`config.mk`:
```
export PLATFORM = ihp-sg13g2
export DESIGN_NAME = instruction_prefetch_unit
export DESIGN_NICKNAME = d
export VERILOG_FILES = /design/src/rtl/cpu_types_pkg.sv /design/src/rtl/instruction_prefetch_unit_fetch_queue.sv /design/src/rtl/instruction_prefetch_unit.sv
export SDC_FILE = /design/constraint.sdc
export NUM_CORES = 1
export LEC_CHECK = 0
export BUFFER_PORTS_ARGS = -buffer_cell sg13g2_buf_1
export CAP_MARGIN = 20
export CORE_MARGIN = 20
export CORE_UTILIZATION = 25
export CTS_CLUSTER_SIZE = 4
export DETAILED_ROUTE_END_ITERATION = 10
export HOLD_SLACK_MARGIN = 0.1
export PLACE_DENSITY = 0.39
export SLEW_MARGIN = 20
export SYNTH_ARGS = -nofsm -noshare
export SYNTH_HDL_FRONTEND = slang
export SYNTH_SLANG_ARGS = --single-unit
```
`constraint.sdc`:
```
create_clock -name CLK -period 2.5 [get_ports CLK]
set_input_delay 0.125 -clock CLK [delete_from_list [all_inputs] [get_ports CLK]]
set_output_delay 0.125 -clock CLK [all_outputs]
set_load 0.05 [all_outputs]
```
`src/rtl/cpu_types_pkg.sv`:
```
// Shared types for the MIPS core fetch front end.
// Holds word_t, redirect kinds, fetch FSM states and the queued entry type.
package cpu_types_pkg;

    typedef logic [31:0] word_t;

    typedef enum logic [2:0] {
        PC_SEQ = 3'd0,
        PC_BR  = 3'd1,
        PC_J   = 3'd2,
        PC_JR  = 3'd3
    } pcsrc_t;

    typedef enum logic [1:0] {
        FETCH  = 2'd0,
        FULL   = 2'd1,
        HALTED = 2'd2
    } fetch_state_t;

    typedef struct packed {
        word_t pc;
        word_t instr;
    } fetch_entry_t;

    // Reserved codes 4..7 fall through to the sequential target.
    function automatic word_t calc_target(
        input logic [2:0]  src,
        input word_t       npc,
        input logic [15:0] imm16,
        input logic [25:0] jaddr,
        input word_t       reg31
    );
        word_t t;
        case (src)
            PC_BR:   t = npc + {{14{imm16[15]}}, imm16, 2'b00};
            PC_J:    t = {npc[31:28], jaddr, 2'b00};
            PC_JR:   t = reg31;
            default: t = npc;
        endcase
        return t;
    endfunction

endpackage

```
`src/rtl/instruction_prefetch_unit_fetch_queue.sv`:
```
// Synchronous FIFO of {pc, instr} entries between icache and decode.
// Ports: push/entry in, pop, flush, full/empty/count status, head out (0 when empty).
module fetch_queue
    import cpu_types_pkg::*;
#(
    parameter int DEPTH = 4,
    localparam int AW = $clog2(DEPTH)
) (
    input  logic         clk,
    input  logic         rst_n,
    input  logic         push,
    input  fetch_entry_t entry,
    input  logic         pop,
    input  logic         flush,
    output logic         full,
    output logic         empty,
    output logic [AW:0]  count,
    output fetch_entry_t head
);

    fetch_entry_t mem [DEPTH];
    logic [AW:0]  wr_ptr;
    logic [AW:0]  rd_ptr;

    assign count = wr_ptr - rd_ptr;
    assign empty = (wr_ptr == rd_ptr);
    assign full  = (wr_ptr[AW] != rd_ptr[AW]) &&
                   (wr_ptr[AW-1:0] == rd_ptr[AW-1:0]);
    assign head  = empty ? '0 : mem[rd_ptr[AW-1:0]];

    // Flush only rewinds the pointers; stale storage is never visible.
    always_ff @(posedge clk) begin
        if (!rst_n) begin
            wr_ptr <= '0;
            rd_ptr <= '0;
        end else if (flush) begin
            wr_ptr <= '0;
            rd_ptr <= '0;
        end else begin
            if (push) wr_ptr <= wr_ptr + 1'b1;
            if (pop)  rd_ptr <= rd_ptr + 1'b1;
        end
    end

    always_ff @(posedge clk) begin
        if (push && !flush) mem[wr_ptr[AW-1:0]] <= entry;
    end

endmodule

```
`src/rtl/instruction_prefetch_unit.sv`:
```
// Fetch front end: owns the PC, issues icache reads, queues fetched words for decode.
// Ports: CLK/nRST, redirect (PCSrc encoding), halt, icache req/resp, decode valid/ready head.
module instruction_prefetch_unit
    import cpu_types_pkg::*;
#(
    parameter int          DEPTH    = 4,
    parameter logic [31:0] PC_RESET = 32'h0000_0000
) (
    input  logic        CLK,
    input  logic        nRST,
    input  logic        redirect_en,
    input  logic [2:0]  PCSrc,
    input  logic [31:0] redirect_npc,
    input  logic [15:0] imm16,
    input  logic [25:0] jaddr,
    input  logic [31:0] reg31,
    input  logic        halt,
    output logic        imemREN,
    output logic [31:0] imemaddr,
    input  logic        ihit,
    input  logic [31:0] imemload,
    output logic        instr_valid,
    input  logic        instr_ready,
    output logic [31:0] instr,
    output logic [31:0] instr_pc,
    output logic [1:0]  fetch_state
);

    localparam int AW = $clog2(DEPTH);
    localparam logic [AW:0] LAST = (AW+1)'(DEPTH - 1);

    fetch_state_t state;
    word_t        fetch_pc;
    word_t        target;
    logic         redir;
    logic         push;
    logic         pop;
    logic         q_full;
    logic         q_empty;
    logic [AW:0]  q_count;
    fetch_entry_t head;

    // A halted unit ignores redirects entirely, including the valid mask.
    assign redir       = redirect_en && (state != HALTED);
    assign target      = calc_target(PCSrc, redirect_npc, imm16, jaddr, reg31);
    assign push        = (state == FETCH) && ihit && !redir && !q_full;
    assign instr_valid = !q_empty && !redir;
    assign pop         = instr_valid && instr_ready;
    assign instr       = head.instr;
    assign instr_pc    = head.pc;
    assign imemaddr    = fetch_pc;
    assign fetch_state = state;

    fetch_queue #(.DEPTH(DEPTH)) u_queue (
        .clk   (CLK),
        .rst_n (nRST),
        .push  (push),
        .entry ('{pc: fetch_pc, instr: imemload}),
        .pop   (pop),
        .flush (redir),
        .full  (q_full),
        .empty (q_empty),
        .count (q_count),
        .head  (head)
    );

    always_ff @(posedge CLK) begin
        if (!nRST) begin
            state    <= FETCH;
            fetch_pc <= PC_RESET;
            imemREN  <= 1'b1;
        end else begin
            case (state)
                FETCH, FULL: begin
                    if (redir) begin
                        fetch_pc <= target;
                        state    <= halt ? HALTED : FETCH;
                        imemREN  <= !halt;
                    end else begin
                        if (push) fetch_pc <= fetch_pc + 32'd4;
                        if (halt) begin
                            state   <= HALTED;
                            imemREN <= 1'b0;
                        end else if (push && !pop && q_count == LAST) begin
                            state   <= FULL;
                            imemREN <= 1'b0;
                        end else if (state == FULL && pop) begin
                            state   <= FETCH;
                            imemREN <= 1'b1;
                        end
                    end
                end
                default: begin
                    state   <= HALTED;
                    imemREN <= 1'b0;
                end
            endcase
        end
    end

endmodule

```
`ihp-sg13g2_excerpts/config.mk`:
```
# From ihp-sg13g2/config.mk (excerpt)
# A value set with ?= is a default, which the design's own settings replace.
export DONT_USE_CELLS += \
sg13g2_lgcp_1 \
sg13g2_sighold \
sg13g2_slgcp_1 \
sg13g2_dfrbp_2
export MIN_ROUTING_LAYER    ?= Metal2
export MAX_ROUTING_LAYER    ?= Metal5
```
`ihp-sg13g2_excerpts/tech.lef`:
```
# From ihp-sg13g2/lef/sg13g2_tech.lef (excerpt)
LAYER Metal1
  TYPE ROUTING ;
  DIRECTION HORIZONTAL ;
  PITCH 0.42 ;
  WIDTH 0.16 ;
END Metal1
LAYER Metal2
  TYPE ROUTING ;
  DIRECTION VERTICAL ;
  PITCH 0.48 ;
  WIDTH 0.20 ;
END Metal2
LAYER Metal3
  TYPE ROUTING ;
  DIRECTION HORIZONTAL ;
  PITCH 0.42 ;
  WIDTH 0.20 ;
END Metal3
LAYER Metal4
  TYPE ROUTING ;
  DIRECTION VERTICAL ;
  PITCH 0.48 ;
  WIDTH 0.20 ;
END Metal4
LAYER Metal5
  TYPE ROUTING ;
  DIRECTION HORIZONTAL ;
  PITCH 0.42 ;
  WIDTH 0.20 ;
END Metal5
# From ihp-sg13g2/lef/sg13g2_stdcell.lef (excerpt)
SITE CoreSite
  CLASS CORE ;
  SIZE 0.48 BY 3.78 ;
END CoreSite
```
`ihp-sg13g2_excerpts/setRC.tcl`:
```
# From ihp-sg13g2/setRC.tcl (excerpt)
# Resistance in kohm and capacitance in pF, per um of wire. Final timing uses extracted values instead.
set_layer_rc -layer Metal2 -resistance 2.53519E-03 -capacitance 1.69121E-04
set_layer_rc -layer Metal3 -resistance 1.54329E-03 -capacitance 1.82832E-04
set_layer_rc -layer Metal4 -resistance 6.31424E-04 -capacitance 1.66454E-04
set_layer_rc -layer Metal5 -resistance 6.84051E-04 -capacitance 8.57431E-05
set_wire_rc -signal -resistance 2.07259E-03 -capacitance 1.73072E-04
set_wire_rc -clock -resistance 2.48603E-03 -capacitance 1.44812E-04
```
`ihp-sg13g2_excerpts/cells.lib`:
```
/* An excerpt, not the whole library; the values are those that the flow read. Cells: for some kinds
   of gate, the type with the most total area after synthesis (run 1). It also covers part of the
   worst setup path after layout (run 1). Delay tables are given for some arcs of that path. Where
   several tables fit an arc's edges, the slowest sets its delay; tables that set no delay on this
   path are left out. Everything else is left out. */
/* ihp-sg13g2/lib/sg13g2_stdcell_typ_1p20V_25C.lib */
library (sg13g2_stdcell_typ_1p20V_25C) {
  delay_model : table_lookup;
  capacitive_load_unit (1,pf);
  leakage_power_unit : "1pW";
  time_unit : "1ns";
  voltage_unit : "1V";
  input_threshold_pct_fall : 50;
  input_threshold_pct_rise : 50;
  nom_temperature : 25;
  nom_voltage : 1.2;
  output_threshold_pct_fall : 50;
  output_threshold_pct_rise : 50;
  slew_lower_threshold_pct_fall : 20;
  slew_lower_threshold_pct_rise : 20;
  slew_upper_threshold_pct_fall : 80;
  slew_upper_threshold_pct_rise : 80;
  operating_conditions (sg13g2_stdcell_typ_1p20V_25C) {
    process : 1;
    temperature : 25;
    voltage : 1.2;
  }
  lu_table_template (TIMING_DELAY_7x7ds1) {
    variable_1 : input_net_transition;
    variable_2 : total_output_net_capacitance;
  }
  cell (sg13g2_a221oi_1) {
    area : 14.5152;
    pin (Y) {
      direction : "output";
      function : "!((A1*A2)+(B1*B2)+C1)";
      timing () {
        related_pin : "B2";
        timing_sense : negative_unate;
        timing_type : combinational;
        when : "(A1 * !A2 * B1 * !C1)";
        cell_rise (TIMING_DELAY_7x7ds1) {
          index_1 ("0.0186, 0.0966, 0.174, 0.3294, 0.6408, 1.263, 2.5074");
          index_2 ("0.001, 0.0234, 0.039, 0.0648, 0.108, 0.18, 0.3");
          values ( \
            "0.107336, 0.3069, 0.444153, 0.670791, 1.05023, 1.68157, 2.73412", \
            "0.136267, 0.33759, 0.475176, 0.70241, 1.08132, 1.71433, 2.76564", \
            "0.157489, 0.364341, 0.502094, 0.729024, 1.10886, 1.74051, 2.79396", \
            "0.190059, 0.415989, 0.55627, 0.784059, 1.16386, 1.79589, 2.8489", \
            "0.23475, 0.5061, 0.657984, 0.894278, 1.27707, 1.90975, 2.9628", \
            "0.292029, 0.639331, 0.81966, 1.08393, 1.48967, 2.13348, 3.18669", \
            "0.375875, 0.83052, 1.06028, 1.38107, 1.84952, 2.54799, 3.6347" \
          );
        }
      }
    }
    pin (A1) {
      direction : "input";
      capacitance : 0.00296655;
    }
    pin (A2) {
      direction : "input";
      capacitance : 0.00300247;
    }
    pin (B1) {
      direction : "input";
      capacitance : 0.00292453;
    }
    pin (B2) {
      direction : "input";
      capacitance : 0.00302059;
    }
    pin (C1) {
      direction : "input";
      capacitance : 0.0028559;
    }
  }
  cell (sg13g2_and2_1) {
    area : 9.072;
    cell_leakage_power : 137.61;
    pin (X) {
      direction : "output";
      function : "(A*B)";
    }
    pin (A) {
      direction : "input";
      capacitance : 0.00254256;
    }
    pin (B) {
      direction : "input";
      capacitance : 0.00253612;
    }
  }
  cell (sg13g2_buf_1) {
    area : 7.2576;
    cell_leakage_power : 110.317;
    pin (X) {
      direction : "output";
      function : "A";
    }
    pin (A) {
      direction : "input";
      capacitance : 0.00226339;
    }
  }
  cell (sg13g2_dfrbpq_1) {
    area : 48.9888;
    cell_leakage_power : 510.516;
    pin (Q) {
      direction : "output";
      function : "IQ";
    }
    pin (CLK) {
      direction : "input";
      capacitance : 0.00276968;
    }
    pin (D) {
      direction : "input";
      capacitance : 0.00141962;
    }
    pin (RESET_B) {
      direction : "input";
      capacitance : 0.00508666;
    }
    ff (IQ,IQN) {
      clear : "RESET_B'";
      clocked_on : "CLK";
      next_state : "D";
    }
  }
  cell (sg13g2_mux2_1) {
    area : 18.144;
    cell_leakage_power : 246.339;
    pin (X) {
      direction : "output";
      function : "(!S*A0)+(S*A1)";
    }
    pin (A0) {
      direction : "input";
      capacitance : 0.00278055;
    }
    pin (A1) {
      direction : "input";
      capacitance : 0.00288461;
    }
    pin (S) {
      direction : "input";
      capacitance : 0.00505031;
    }
  }
  cell (sg13g2_nand3_1) {
    area : 9.072;
    pin (Y) {
      direction : "output";
      function : "!(A*B*C)";
      timing () {
        related_pin : "B";
        timing_sense : negative_unate;
        timing_type : combinational;
        cell_fall (TIMING_DELAY_7x7ds1) {
          index_1 ("0.0186, 0.0966, 0.174, 0.3294, 0.6408, 1.263, 2.5074");
          index_2 ("0.001, 0.0234, 0.039, 0.0648, 0.108, 0.18, 0.3");
          values ( \
            "0.0533148, 0.188643, 0.281644, 0.435409, 0.692412, 1.12095, 1.83511", \
            "0.0793009, 0.223065, 0.316535, 0.470481, 0.727995, 1.15692, 1.87092", \
            "0.0964369, 0.254611, 0.349713, 0.504202, 0.761771, 1.19054, 1.9057", \
            "0.119542, 0.308527, 0.411013, 0.569884, 0.82877, 1.25777, 1.97299", \
            "0.151558, 0.395689, 0.514605, 0.689952, 0.960926, 1.39386, 2.10871", \
            "0.19783, 0.52577, 0.675432, 0.886294, 1.19177, 1.65365, 2.38264", \
            "0.268195, 0.709684, 0.911292, 1.18024, 1.55747, 2.09096, 2.88425" \
          );
        }
      }
    }
    pin (A) {
      direction : "input";
      capacitance : 0.00287977;
    }
    pin (B) {
      direction : "input";
      capacitance : 0.00300949;
    }
    pin (C) {
      direction : "input";
      capacitance : 0.00297917;
    }
  }
  cell (sg13g2_o21ai_1) {
    area : 9.072;
    cell_leakage_power : 126.64;
    pin (Y) {
      direction : "output";
      function : "!((A1+A2)*B1)";
    }
    pin (A1) {
      direction : "input";
      capacitance : 0.00337155;
    }
    pin (A2) {
      direction : "input";
      capacitance : 0.0033406;
    }
    pin (B1) {
      direction : "input";
      capacitance : 0.00320963;
    }
  }
}
```
Use of the excerpt's cells after synthesis (run 1)
- instances and area (library cell ; count ; area (um2)):
    dfrbpq_1 ; 299 ; 14647.7
    mux2_1 ; 264 ; 4790.0
    buf_1 ; 118 ; 856.4
    o21ai_1 ; 92 ; 834.6
    and2_1 ; 90 ; 816.5
    a221oi_1 ; 30 ; 435.5
    nand3_1 ; 48 ; 435.5
    other types (29) ; 616 ; 7929.7
    all cells ; 1557 ; 30745.8

Slew, load and delay along the final worst setup path (run 1)
Extracted parasitics: loads include the wires, and delays are computed at the effective capacitance, not at the whole load.
- kind: register to register
- launch clock arrival: 0.3325 ns
- arcs (library cell ; pins ; edges ; input wire delay (ns) ; input slew (ns) ; load (pF) ; cell delay (ns) ; output arrival (ns)):
    dfrbpq_1 ; CLK -> Q ; rise -> rise ; 0.0000 ; 0.0203 ; 0.0410 ; 0.2709 ; 0.6034
    and4_1 ; C -> X ; rise -> rise ; 0.0003 ; 0.1712 ; 0.0245 ; 0.2724 ; 0.8761
    nand4_1 ; C -> Y ; rise -> fall ; 0.0005 ; 0.1182 ; 0.0299 ; 0.3450 ; 1.2216
    buf_1 ; A -> X ; fall -> fall ; 0.0011 ; 0.3491 ; 0.0396 ; 0.2330 ; 1.4557
    nor2_1 ; A -> Y ; fall -> rise ; 0.0012 ; 0.1300 ; 0.0175 ; 0.1772 ; 1.6341
    nand3_1 ; B -> Y ; rise -> fall ; 0.0003 ; 0.1740 ; 0.0043 ; 0.1197 ; 1.7540
    a221oi_1 ; B2 -> Y ; fall -> rise ; 0.0000 ; 0.0785 ; 0.0203 ; 0.3022 ; 2.0563
    nand4_1 ; D -> Y ; rise -> fall ; 0.0004 ; 0.3085 ; 0.0040 ; 0.1756 ; 2.2323
    mux2_1 ; A1 -> X ; fall -> fall ; 0.0000 ; 0.1012 ; 0.0034 ; 0.1381 ; 2.3705
    nand2_1 ; A -> Y ; fall -> rise ; 0.0000 ; 0.0376 ; 0.0022 ; 0.0316 ; 2.4020
- data arrival time: 2.4020 ns
- required time: 2.7107 ns
- setup slack: 0.3086 ns

==> results of run 1 <==
power by group through the flow:
stage          logic [W]  registers, W  clock network (W)
2_1_floorplan   0.000958       0.00727                  0
3_3_place_gp     0.00130       0.00729                  0
3_5_place_dp     0.00130       0.00729                  0
4_1_cts          0.00136       0.00725            0.00779
5_1_grt          0.00148       0.00728            0.00801
6_report         0.00134       0.00724            0.00767
flip-flops by register name (all words and copies together), names as in the netlist, named ones only:
name,count
u_queue.rd_ptr,3
imemREN,1
u_queue.wr_ptr,3
fetch_state,2
imemaddr,32
u_queue.mem,256
final timing paths:
path	startpoint	endpoint	slack, ns	cells after the start
setup reg to reg	imemaddr[4]$_SDFFE_PN0P_	imemaddr[24]$_SDFFE_PN0P_	0.31	9
setup / recovery	imemaddr[4]$_SDFFE_PN0P_	imemaddr[24]$_SDFFE_PN0P_	0.31	9
hold reg to reg	u_queue.mem[1][50]$_DFFE_PP_	u_queue.mem[1][50]$_DFFE_PP_	0.28	2
hold / removal	redirect_npc[31]	imemaddr[31]$_SDFFE_PN0P_	0.14	5
logic make-up (layout without fill, tap and decap cells):
kind of cell	count (synthesis)	count (layout)	share of synthesized area, %
AO/OA/AOI/OAI	216	216	7.26
XOR/XNOR	29	29	1.37
buffers and inverters	223	570	6.49
flip-flops	299	299	47.6
multiplexers	328	328	23.5
other	1	299	0.0236
AND/OR/NAND/NOR	461	461	13.7
metal layers:
metal	track usage, %	wire length (um)	vias to the layer above
Metal1	-	-	6862
Metal3	12.0	38700	155
Metal4	0.0273	875	0
Metal2	14.3	37300	5934
Metal5	0	0	-
area by class of cell:
| cell class | instances | area, um^2 | area share (%) |
|---|---|---|---|
| flip-flops and latches | 299 | 14600 | 37.4 |
| multi-input cells | 1034 | 14100 | 36.0 |
| clock buffers | 97 | 4400 | 11.2 |
| repair buffers | 447 | 3730 | 9.53 |
| tie cells | 299 | 2170 | 5.54 |
| inverters | 25 | 136 | 0.347 |
| clock inverters | 1 | 5.44 | 0.0139 |
worst max-delay path: stages, from the launching register on:
cell      delay [ns]
dfrbpq_1        0.27
and4_1          0.27
nand4_1         0.35
buf_1           0.23
nor2_1          0.18
nand3_1         0.12
a221oi_1        0.30
nand4_1         0.18
mux2_1          0.14
nand2_1         0.03
timing repair:
action | 4_1_cts | 5_1_grt
hold buffers | 45 | 0
setup endpoints to repair | 0 | 0
endpoints found under the hold margin | 141 | 0
through the flow:
| step | cells | util (%) | hold slack, ns | setup slack [ns] | instance area (um^2) |
|---|---|---|---|---|---|
| floorplan | 1855 | - | 0.254 | 0.579 | 32900 |
| global placement | 2059 | 27.9 | 0.272 | 0.354 | 34000 |
| detailed placement | 2059 | 27.9 | 0.277 | 0.325 | 34000 |
| CTS | 2202 | 32.2 | 0.101 | 0.244 | 39200 |
| global route | 2202 | 32.2 | 0.126 | 0.104 | 39200 |
| finish | 2202 | 32.2 | 0.143 | 0.309 | 39200 |
Yosys cell counts, drive strengths merged (11+ instances only):
cell / number
xnor2: 18
nor2b: 11
nand2b: 14
buf: 198
and3: 12
a221oi: 30
and2: 90
xor2: 11
nand3b: 11
a22oi: 27
mux4: 64
nand2: 89
inv: 25
a21o: 17
dfrbpq: 299
mux2: 264
o21ai: 92
nor3: 29
nor2: 71
nand3: 48
nor4: 21
or2: 14
or3: 13
a21oi: 50
nand4: 24
and4: 12
==> out/results.tsv, run 1 <==
metric	value	unit
p_comb_share	8.2	%
synth_top_area_share	47.6	%
synth_top_flop_cell	dfrbpq_1	
cts.htree.levels	4	
syn_to_final_growth	27.5	%
critPathRequiredTime	2.71	ns
yosysWarnings	1	
fp.dieW	391	um
wire_per_inst	34.9	um
antenna_cells	0	
fillCellCount	7905	
grt_max_degree	17	
cts-root-buf	buf_16	
cts.path.max_buffers	3	
yosysTopAreaCell	dfrbpq_1	
ios	247	
die_y	391	um
p_per_area	415	nW/um^2
overflow	0	
rsz0062_at_grt	false	
via_per_inst	5.88	
layout-drive-gt1-share	6.04	%
grt_pass1_vias	14300	
max_freq	456	MHz
power.switching	0.00293	W
slew_headroom	82.4	%
drt_wl_total	76800	um
final_common_cell	buf_1	
intPower	0.0133	W
synth_area	30700	um^2
port_buffers	246	
grt_usage	6.53	%
synth_cell_types	36	
cp_max_fo	8	
cp.arrival	2.40	ns
ir_drop	6.12	mV
initial_utilization	25.2	%
taps	0	
num_vias	13000	
numCtsBuffers	92	
grt_pass1_wl	112000	um
coreArea	122000	um^2
ys_seq_elements	299	
cp-end-kind	flip-flop	
seq_power_share	44.6	%
period_share	87.7	%
drtIter0Drc	520	
maxSlewViolCount	0	
layout_common_cells	371 x buf_1, 299 x dfrbpq_1, 299 x tiehi	
routabilityCongestion	0.560	
fin_skew	0.0133	ns
violations	max-fanout violations	
syn_inst	1557	
fin_tns_setup	0	ns
cts_resized	0	
cp-start-kind	flip-flop	
ys_seq_area_share	47.6	%
drtAntennaViolNets	0	
clock_latency	0.34	ns
fanout_violations	1	
maxCapViolations	0	
hold_class	input pin to flip-flop	
hold_viol	0	
firstDrtPassIters	5	
avgSynthCellArea	19.7	um^2
leakagePower	5410	nW
die_area	153000	um^2
antenna_found_initial	0	
num_rows	92	
period_needed	2.19	ns
clk_pin_slew	0.02	ns
clock-sinks	299	
sw_frac_of_total	18.0	%
cts_tree	done	
cts_setup_buffers	0	
power	0.0162	W
setup_violations	0	
fin_nets	2345	
criticalPathCategory	flip-flop to flip-flop	
drc	0	
status	finished with violations	
tightest_slew	0.441	ns
p_clk_share	47.2	%
synth.area.top_cells	dfrbpq_1 48%, mux2_1 16%, mux4_1 7.9%	
dp_hpwl	60200	um
Power figures use the tool's default switching activity.
==> inputs of run 2 (changes only) <==
==> constraint.sdc (replaced) <==
create_clock -name CLK -period 2.5 [get_ports CLK]
set_input_delay 0.5 -clock CLK [delete_from_list [all_inputs] [get_ports CLK]]
set_output_delay 0.5 -clock CLK [all_outputs]
set_load 0.05 [all_outputs]
==> run 2 against run 1 <==
  * The flow still finishes with violations (max-fanout violations)
  * First-iteration DRC count is 18% lower
  * Via count is 0.90% lower
  * Global-route usage hardly changed
  * Routed wire length is 0.56% lower
  * Combinational power hardly changed
  * Final area is 0.35% lower
  * Non-clock buffer count is 26 lower
  * Setup slack worse by 0.0027 ns
  * Sequential power hardly changed
  * Critical endpoint is now instr_pc[21]
  * Largest cell class unchanged
==> out/results.tsv, run 2 (synthesis gave the netlist of run 1 again) <==
metric	value	unit	change
status	finished with violations		
violations	max-fanout violations		
slowest_delay	0.24	ns	-0.11 ns
drc	0		unchanged
via_per_inst	5.90		+0.29%
route.metal4.wl	699	um	-20%
drtIter0Drc	428		-18%
postCtsHoldBufs	0		-100%
pre_cts_slack	0.140	ns	-0.186 ns
fp.dieW	391	um	unchanged
cts-root-buf	buf_16		
overflow	0		unchanged
layout_common_cells	356 x buf_1, 299 x dfrbpq_1, 299 x tiehi		
power	0.0162	W	about the same
p_per_area	416	nW/um^2	+0.35%
maxSlewViolCount	0		unchanged
num_vias	12800		-0.90%
ir_drop	7.67	mV	+25%
path_buf_inv	3		+2
critPathRequiredTime	2.00	ns	-0.71 ns
final_common_cell	buf_1		
routabilityCongestion	0.559		-0.20%
slew_headroom	79.0	%	-3.5 points
max_freq	456	MHz	-0.12%
wl_metal3	38500	um	-0.39%
critPathCapture	instr_pc[21]		
period_share	87.8	%	+0.11 points
antenna_cells	0		unchanged
metal2_length	37200	um	-0.28%
drtAntennaViolNets	0		unchanged
die_y	391	um	unchanged
cp_common_cell	buf_1		
layout-drive-gt1-share	7.72	%	+1.7 points
reg2reg_to	imemaddr[24]$_SDFFE_PN0P_		
path_cells	xor2_1 -> or2_2 -> buf_1 -> buf_1 -> and2_1 -> buf_1		
crit_family	buffers and inverters		
port_buffers	246		unchanged
cp.depth	6		-3
coreArea	122000	um^2	unchanged
ff2ff_path_depth	10		+1
clock-sinks	299		unchanged
antenna_found_initial	0		unchanged
finalHoldWorstSlack	0.278	ns	+0.135 ns
fin_skew	0.0420	ns	+0.0287 ns
grt_pass1_wl	112000	um	-0.16%
period_needed	2.19	ns	+0.00273 ns
ios	247		unchanged
grt_pass1_vias	14200		-0.38%
leakagePower	5420	nW	about the same
setup_violations	0		unchanged
cp-start-kind	flip-flop		
fin_ws	0.306	ns	-0.00273 ns
firstDrtPassIters	5		unchanged
cp_max_fo	7		-1
fin_area	39100	um^2	-0.35%
timing.rr.start	imemaddr[4]$_SDFFE_PN0P_		
grt_usage	6.51	%	-0.021 points
fin_nets	2319		-1.1%
largest_register_ffs	256		unchanged
maxCapViolations	0		unchanged
die_area	153000	um^2	unchanged
criticalPathCategory	flip-flop to output pin		
rsz0062_at_grt	false		
tightest_slew	0.528	ns	+0.0870 ns
cp.arrival	1.69	ns	-0.71 ns
place_area	34600	um^2	+1.7%
fin_tns_setup	0	ns	unchanged
grt_max_degree	17		unchanged
wire_per_inst	35.1	um	+0.62%
syn_to_final_growth	27.0	%	
dp_hpwl	60800	um	+0.84%
cp-end-kind	output pin		
clock_latency	0.35	ns	about the same
hold_class	flip-flop to flip-flop		
drt_wl_total	76400	um	-0.56%
num_rows	92		unchanged
crit_start	u_queue.wr_ptr[2]$_SDFFE_PP0P_		
initial_utilization	25.2	%	unchanged
hold_viol	0		unchanged
slowest_stage	or2_2		
clk_pin_slew	0.02	ns	about the same
fillCellCount	7926		+0.27%
numCtsBuffers	92		unchanged
taps	0		unchanged
rrSetupSlack	0.39	ns	+0.08 ns
cts.htree.levels	4		unchanged
cts_tree	done		
cts.path.max_buffers	3		unchanged
fanout_violations	1		unchanged
run 2: cell types whose count changed in the layout (fill, tap and decap cells not counted):
cell	previous run	this run
buf_1	371	356
dlygate4sd3_1	45	0
or2_1	14	13
or2_2	0	1
buf_2	28	31
buf_8	1	26
buf_4	2	8
run 2: layout make-up:
type                            count  area [um^2]  area share [%]
Sequential cell                   299        14600            37.5
Multi-Input combinational cell   1034        14100            36.1
Clock buffer                       97         4400            11.3
Timing Repair Buffer              421         3590            9.20
Tie cell                          299         2170            5.56
Inverter                           25          136           0.348
Clock inverter                      1         5.44          0.0139
run 2: where the power goes:
part | internal, W | switching [W]
clock | 0.00561 | 0.00206
sequential | 0.00707 | 0.000169
combinational | 0.000635 | 0.000702
run 2: worst min path at each step:
stage                                  from                           end  slack, ns  cells past startpoint
2_1_floorplan  u_queue.mem[1][39]$_DFFE_PP_  u_queue.mem[1][39]$_DFFE_PP_       0.26                      2
3_3_place_gp   u_queue.mem[2][39]$_DFFE_PP_  u_queue.mem[2][39]$_DFFE_PP_       0.27                      2
3_5_place_dp   u_queue.mem[2][51]$_DFFE_PP_  u_queue.mem[2][51]$_DFFE_PP_       0.28                      2
4_1_cts        u_queue.mem[2][51]$_DFFE_PP_  u_queue.mem[2][51]$_DFFE_PP_       0.28                      2
5_1_grt                         imemload[8]   u_queue.mem[1][8]$_DFFE_PP_       0.21                      2
6_report       u_queue.mem[3][59]$_DFFE_PP_  u_queue.mem[3][59]$_DFFE_PP_       0.28                      2
run 2: worst register-to-register path: cells and delay by family (launching register included):
family / cells / stage delay, ns
buffers and inverters: 2 / 0.31
muxes: 1 / 0.14
AOI/OAI and AO/OA: 1 / 0.34
and+or+nand+nor: 6 / 0.90
DFF: 1 / 0.29
run 2: metal layers:
| metal | global-route usage [%] | share of wire, % |
|---|---|---|
| Metal5 | 0 | 0 |
| Metal2 | 14.3 | 49 |
| Metal4 | 0 | 0.91 |
| Metal3 | 11.9 | 50 |
run 2: timing repair:
action	CTS	global route
setup buffers	0	0
resized for setup	0	1
endpoints found under the setup margin	0	15
run 2: through the flow:
stage	utilization, %	cells
floorplan	-	1855
global placement	28.4	2078
detailed placement	28.4	2078
CTS	32.0	2176
global route	32.0	2176
finish	32.0	2176
==> inputs of run 3 (changes only) <==
CORE_UTILIZATION = 40   (was 25)
PLACE_DENSITY = 0.58   (was 0.39)
==> run 3 against run 2 <==
  * Total power is 0.81% lower
  * Highest routed layer unchanged
  * Sequential power about the same
  * Routed wire length down 12%
  * First-iteration DRC count increased by 23%
  * Sequential cell count stayed put
  * The flow still finishes with violations (max-fanout violations)
  * Fmax decreased by 5.9%
  * Register-to-register slack better by 0.02 ns
  * Clock skew is 0.031 ns lower
  * Non-clock buffer count fell by 3
  * Critical path depth fell by 1
  * Final area fell by 0.65%
  * Global-route usage grew 2.0 points
==> out/results.tsv, run 3 (synthesis gave the netlist of run 1 again) <==
metric	value	unit	change
grt_usage	8.54	%	+2.0 points
firstDrtPassIters	5		unchanged
coreArea	75400	um^2	-38%
cp.arrival	1.83	ns	+0.14 ns
period_needed	2.33	ns	+0.137 ns
antenna_cells	0		unchanged
p_per_area	415	nW/um^2	-0.16%
fanout_violations	1		unchanged
cp.depth	5		-1
place_inst	2075		-0.14%
rsz0062_at_grt	false		
fp.dieW	317	um	-19%
cp_max_fo	8		+1
slowest_delay	0.38	ns	+0.14 ns
hold_start	u_queue.mem[3][50]$_DFFE_PP_		
finalHoldWorstSlack	0.280	ns	+0.00158 ns
numCtsBuffers	92		unchanged
period_share	93.2	%	+5.5 points
final_common_cell	buf_1		
layout_common_cells	371 x buf_1, 299 x dfrbpq_1, 299 x tiehi		
wire_per_inst	30.8	um	-12%
reg2reg_to	imemaddr[20]$_SDFFE_PN0P_		
fin_tns_setup	0	ns	unchanged
critPathRequiredTime	2.00	ns	about the same
clock_latency	0.41	ns	+0.06 ns
fin_cells	2173		-0.14%
maxCapViolations	0		unchanged
drtAntennaViolNets	0		unchanged
worstHoldPathCells	2		unchanged
fillCellCount	4074		-49%
grt_max_degree	17		unchanged
ir_drop	7.68	mV	+0.13%
crit_family	buffers and inverters		
path_cells	buf_8 -> buf_1 -> mux4_1 -> and2_1 -> buf_1		
max_freq	429	MHz	-5.9%
syn_to_final_growth	26.2	%	
routabilityCongestion	0.573		+2.6%
ff2ff_path_depth	10		unchanged
cts-root-buf	buf_8		
cts.path.max_buffers	3		unchanged
hold_end	u_queue.mem[3][50]$_DFFE_PP_		
num_vias	13000		+1.2%
slew_headroom	81.1	%	+2.2 points
rrSetupSlack	0.41	ns	+0.02 ns
maxSlewViolCount	0		unchanged
leakagePower	2570	nW	-53%
taps	0		unchanged
clk_pin_slew	0.02	ns	about the same
violations	max-fanout violations		
fin_nets	2316		-0.13%
final_core_util	51.5	%	+19 points
cp_common_cell	buf_1		
drtIter0Drc	528		+23%
drt_wl_total	67000	um	-12%
cp-start-kind	flip-flop		
postCtsHoldBufs	0		unchanged
status	finished with violations		
layout-drive-gt1-share	6.90	%	-0.82 points
clock-sinks	299		unchanged
grt_pass1_vias	13900		-2.6%
hold_viol	0		unchanged
path_buf_inv	3		unchanged
tightest_slew	0.473	ns	-0.0541 ns
die_area	101000	um^2	-34%
port_buffers	246		unchanged
overflow	0		unchanged
timing.rr.start	imemaddr[4]$_SDFFE_PN0P_		
drc	0		unchanged
initial_utilization	40.8	%	+16 points
setup_violations	0		unchanged
cp-end-kind	output pin		
num_rows	72		-22%
fin_skew	0.0111	ns	-0.0309 ns
hold_class	flip-flop to flip-flop		
antenna_found_initial	0		unchanged
largest_register_ffs	256		unchanged
cts.htree.levels	4		unchanged
slowest_stage	dfrbpq_1		
dp_hpwl	52500	um	-14%
criticalPathCategory	flip-flop to output pin		
grt_pass1_wl	101000	um	-9.8%
via_per_inst	5.98		+1.4%
ios	247		unchanged
cts_tree	done		
die_y	317	um	-19%
[run 3: worst max path at each step]
stage                                      to  slack, ns
finish                               instr[7]       0.17
global route                      instr_valid      0.007
CTS                               instr_valid       0.08
detailed placement  imemaddr[28]$_SDFFE_PN0P_       0.22
global placement    imemaddr[28]$_SDFFE_PN0P_       0.24
floorplan           imemaddr[28]$_SDFFE_PN0P_       0.53
[run 3: worst register-to-register path, stage by stage, from the launching register on]
cell      delay [ns]
dfrbpq_1        0.27
and4_1          0.27
nand4_1         0.19
buf_1           0.21
buf_1           0.14
nor3_2          0.16
o21ai_1         0.09
a221oi_1        0.34
nand3b_1        0.15
a21o_1          0.13
nand3_1         0.03
[run 3: layout make-up]
cell class / count / area, um^2 / area share, %
clock buffers: 97 / 4380 / 11.3
clock inverters: 1 / 5.44 / 0.0140
inverters: 25 / 136 / 0.351
multi-input cells: 1034 / 14100 / 36.3
flip-flops and latches: 299 / 14600 / 37.8
tie cells: 299 / 2170 / 5.59
repair buffers: 418 / 3360 / 8.67
[run 3: where the power goes]
group	total (W)	internal [W]	switching, W
Combinational	0.00130	0.000615	0.000680
Clock	0.00758	0.00558	0.00200
Sequential	0.00724	0.00707	0.000171
Total	0.0161	0.0133	0.00285
[run 3: routing by layer]
layer | GRT usage, % | wire length (um) | vias up
Metal1 | - | - | 6793
Metal2 | 20.1 | 34000 | 5955
Metal3 | 14.5 | 31600 | 247
Metal4 | 0.0671 | 1430 | 0
Metal5 | 0 | 0 | -
[run 3: timing repair]
action | in CTS | in global routing
endpoints found under the setup margin | 0 | 15
setup buffers | 0 | 0
gates resized for setup | 0 | 1
[run 3: per-stage QoR]
stage,setup slack (ns),cell area [um^2],total power (W)
final,0.169,38800,0.0161
after global routing,0.00734,38800,0.0165
after CTS,0.0823,38800,0.0162
after detailed placement,0.220,34400,0.00858
after global placement,0.240,34400,0.00856
after floorplan,0.526,32900,0.00823
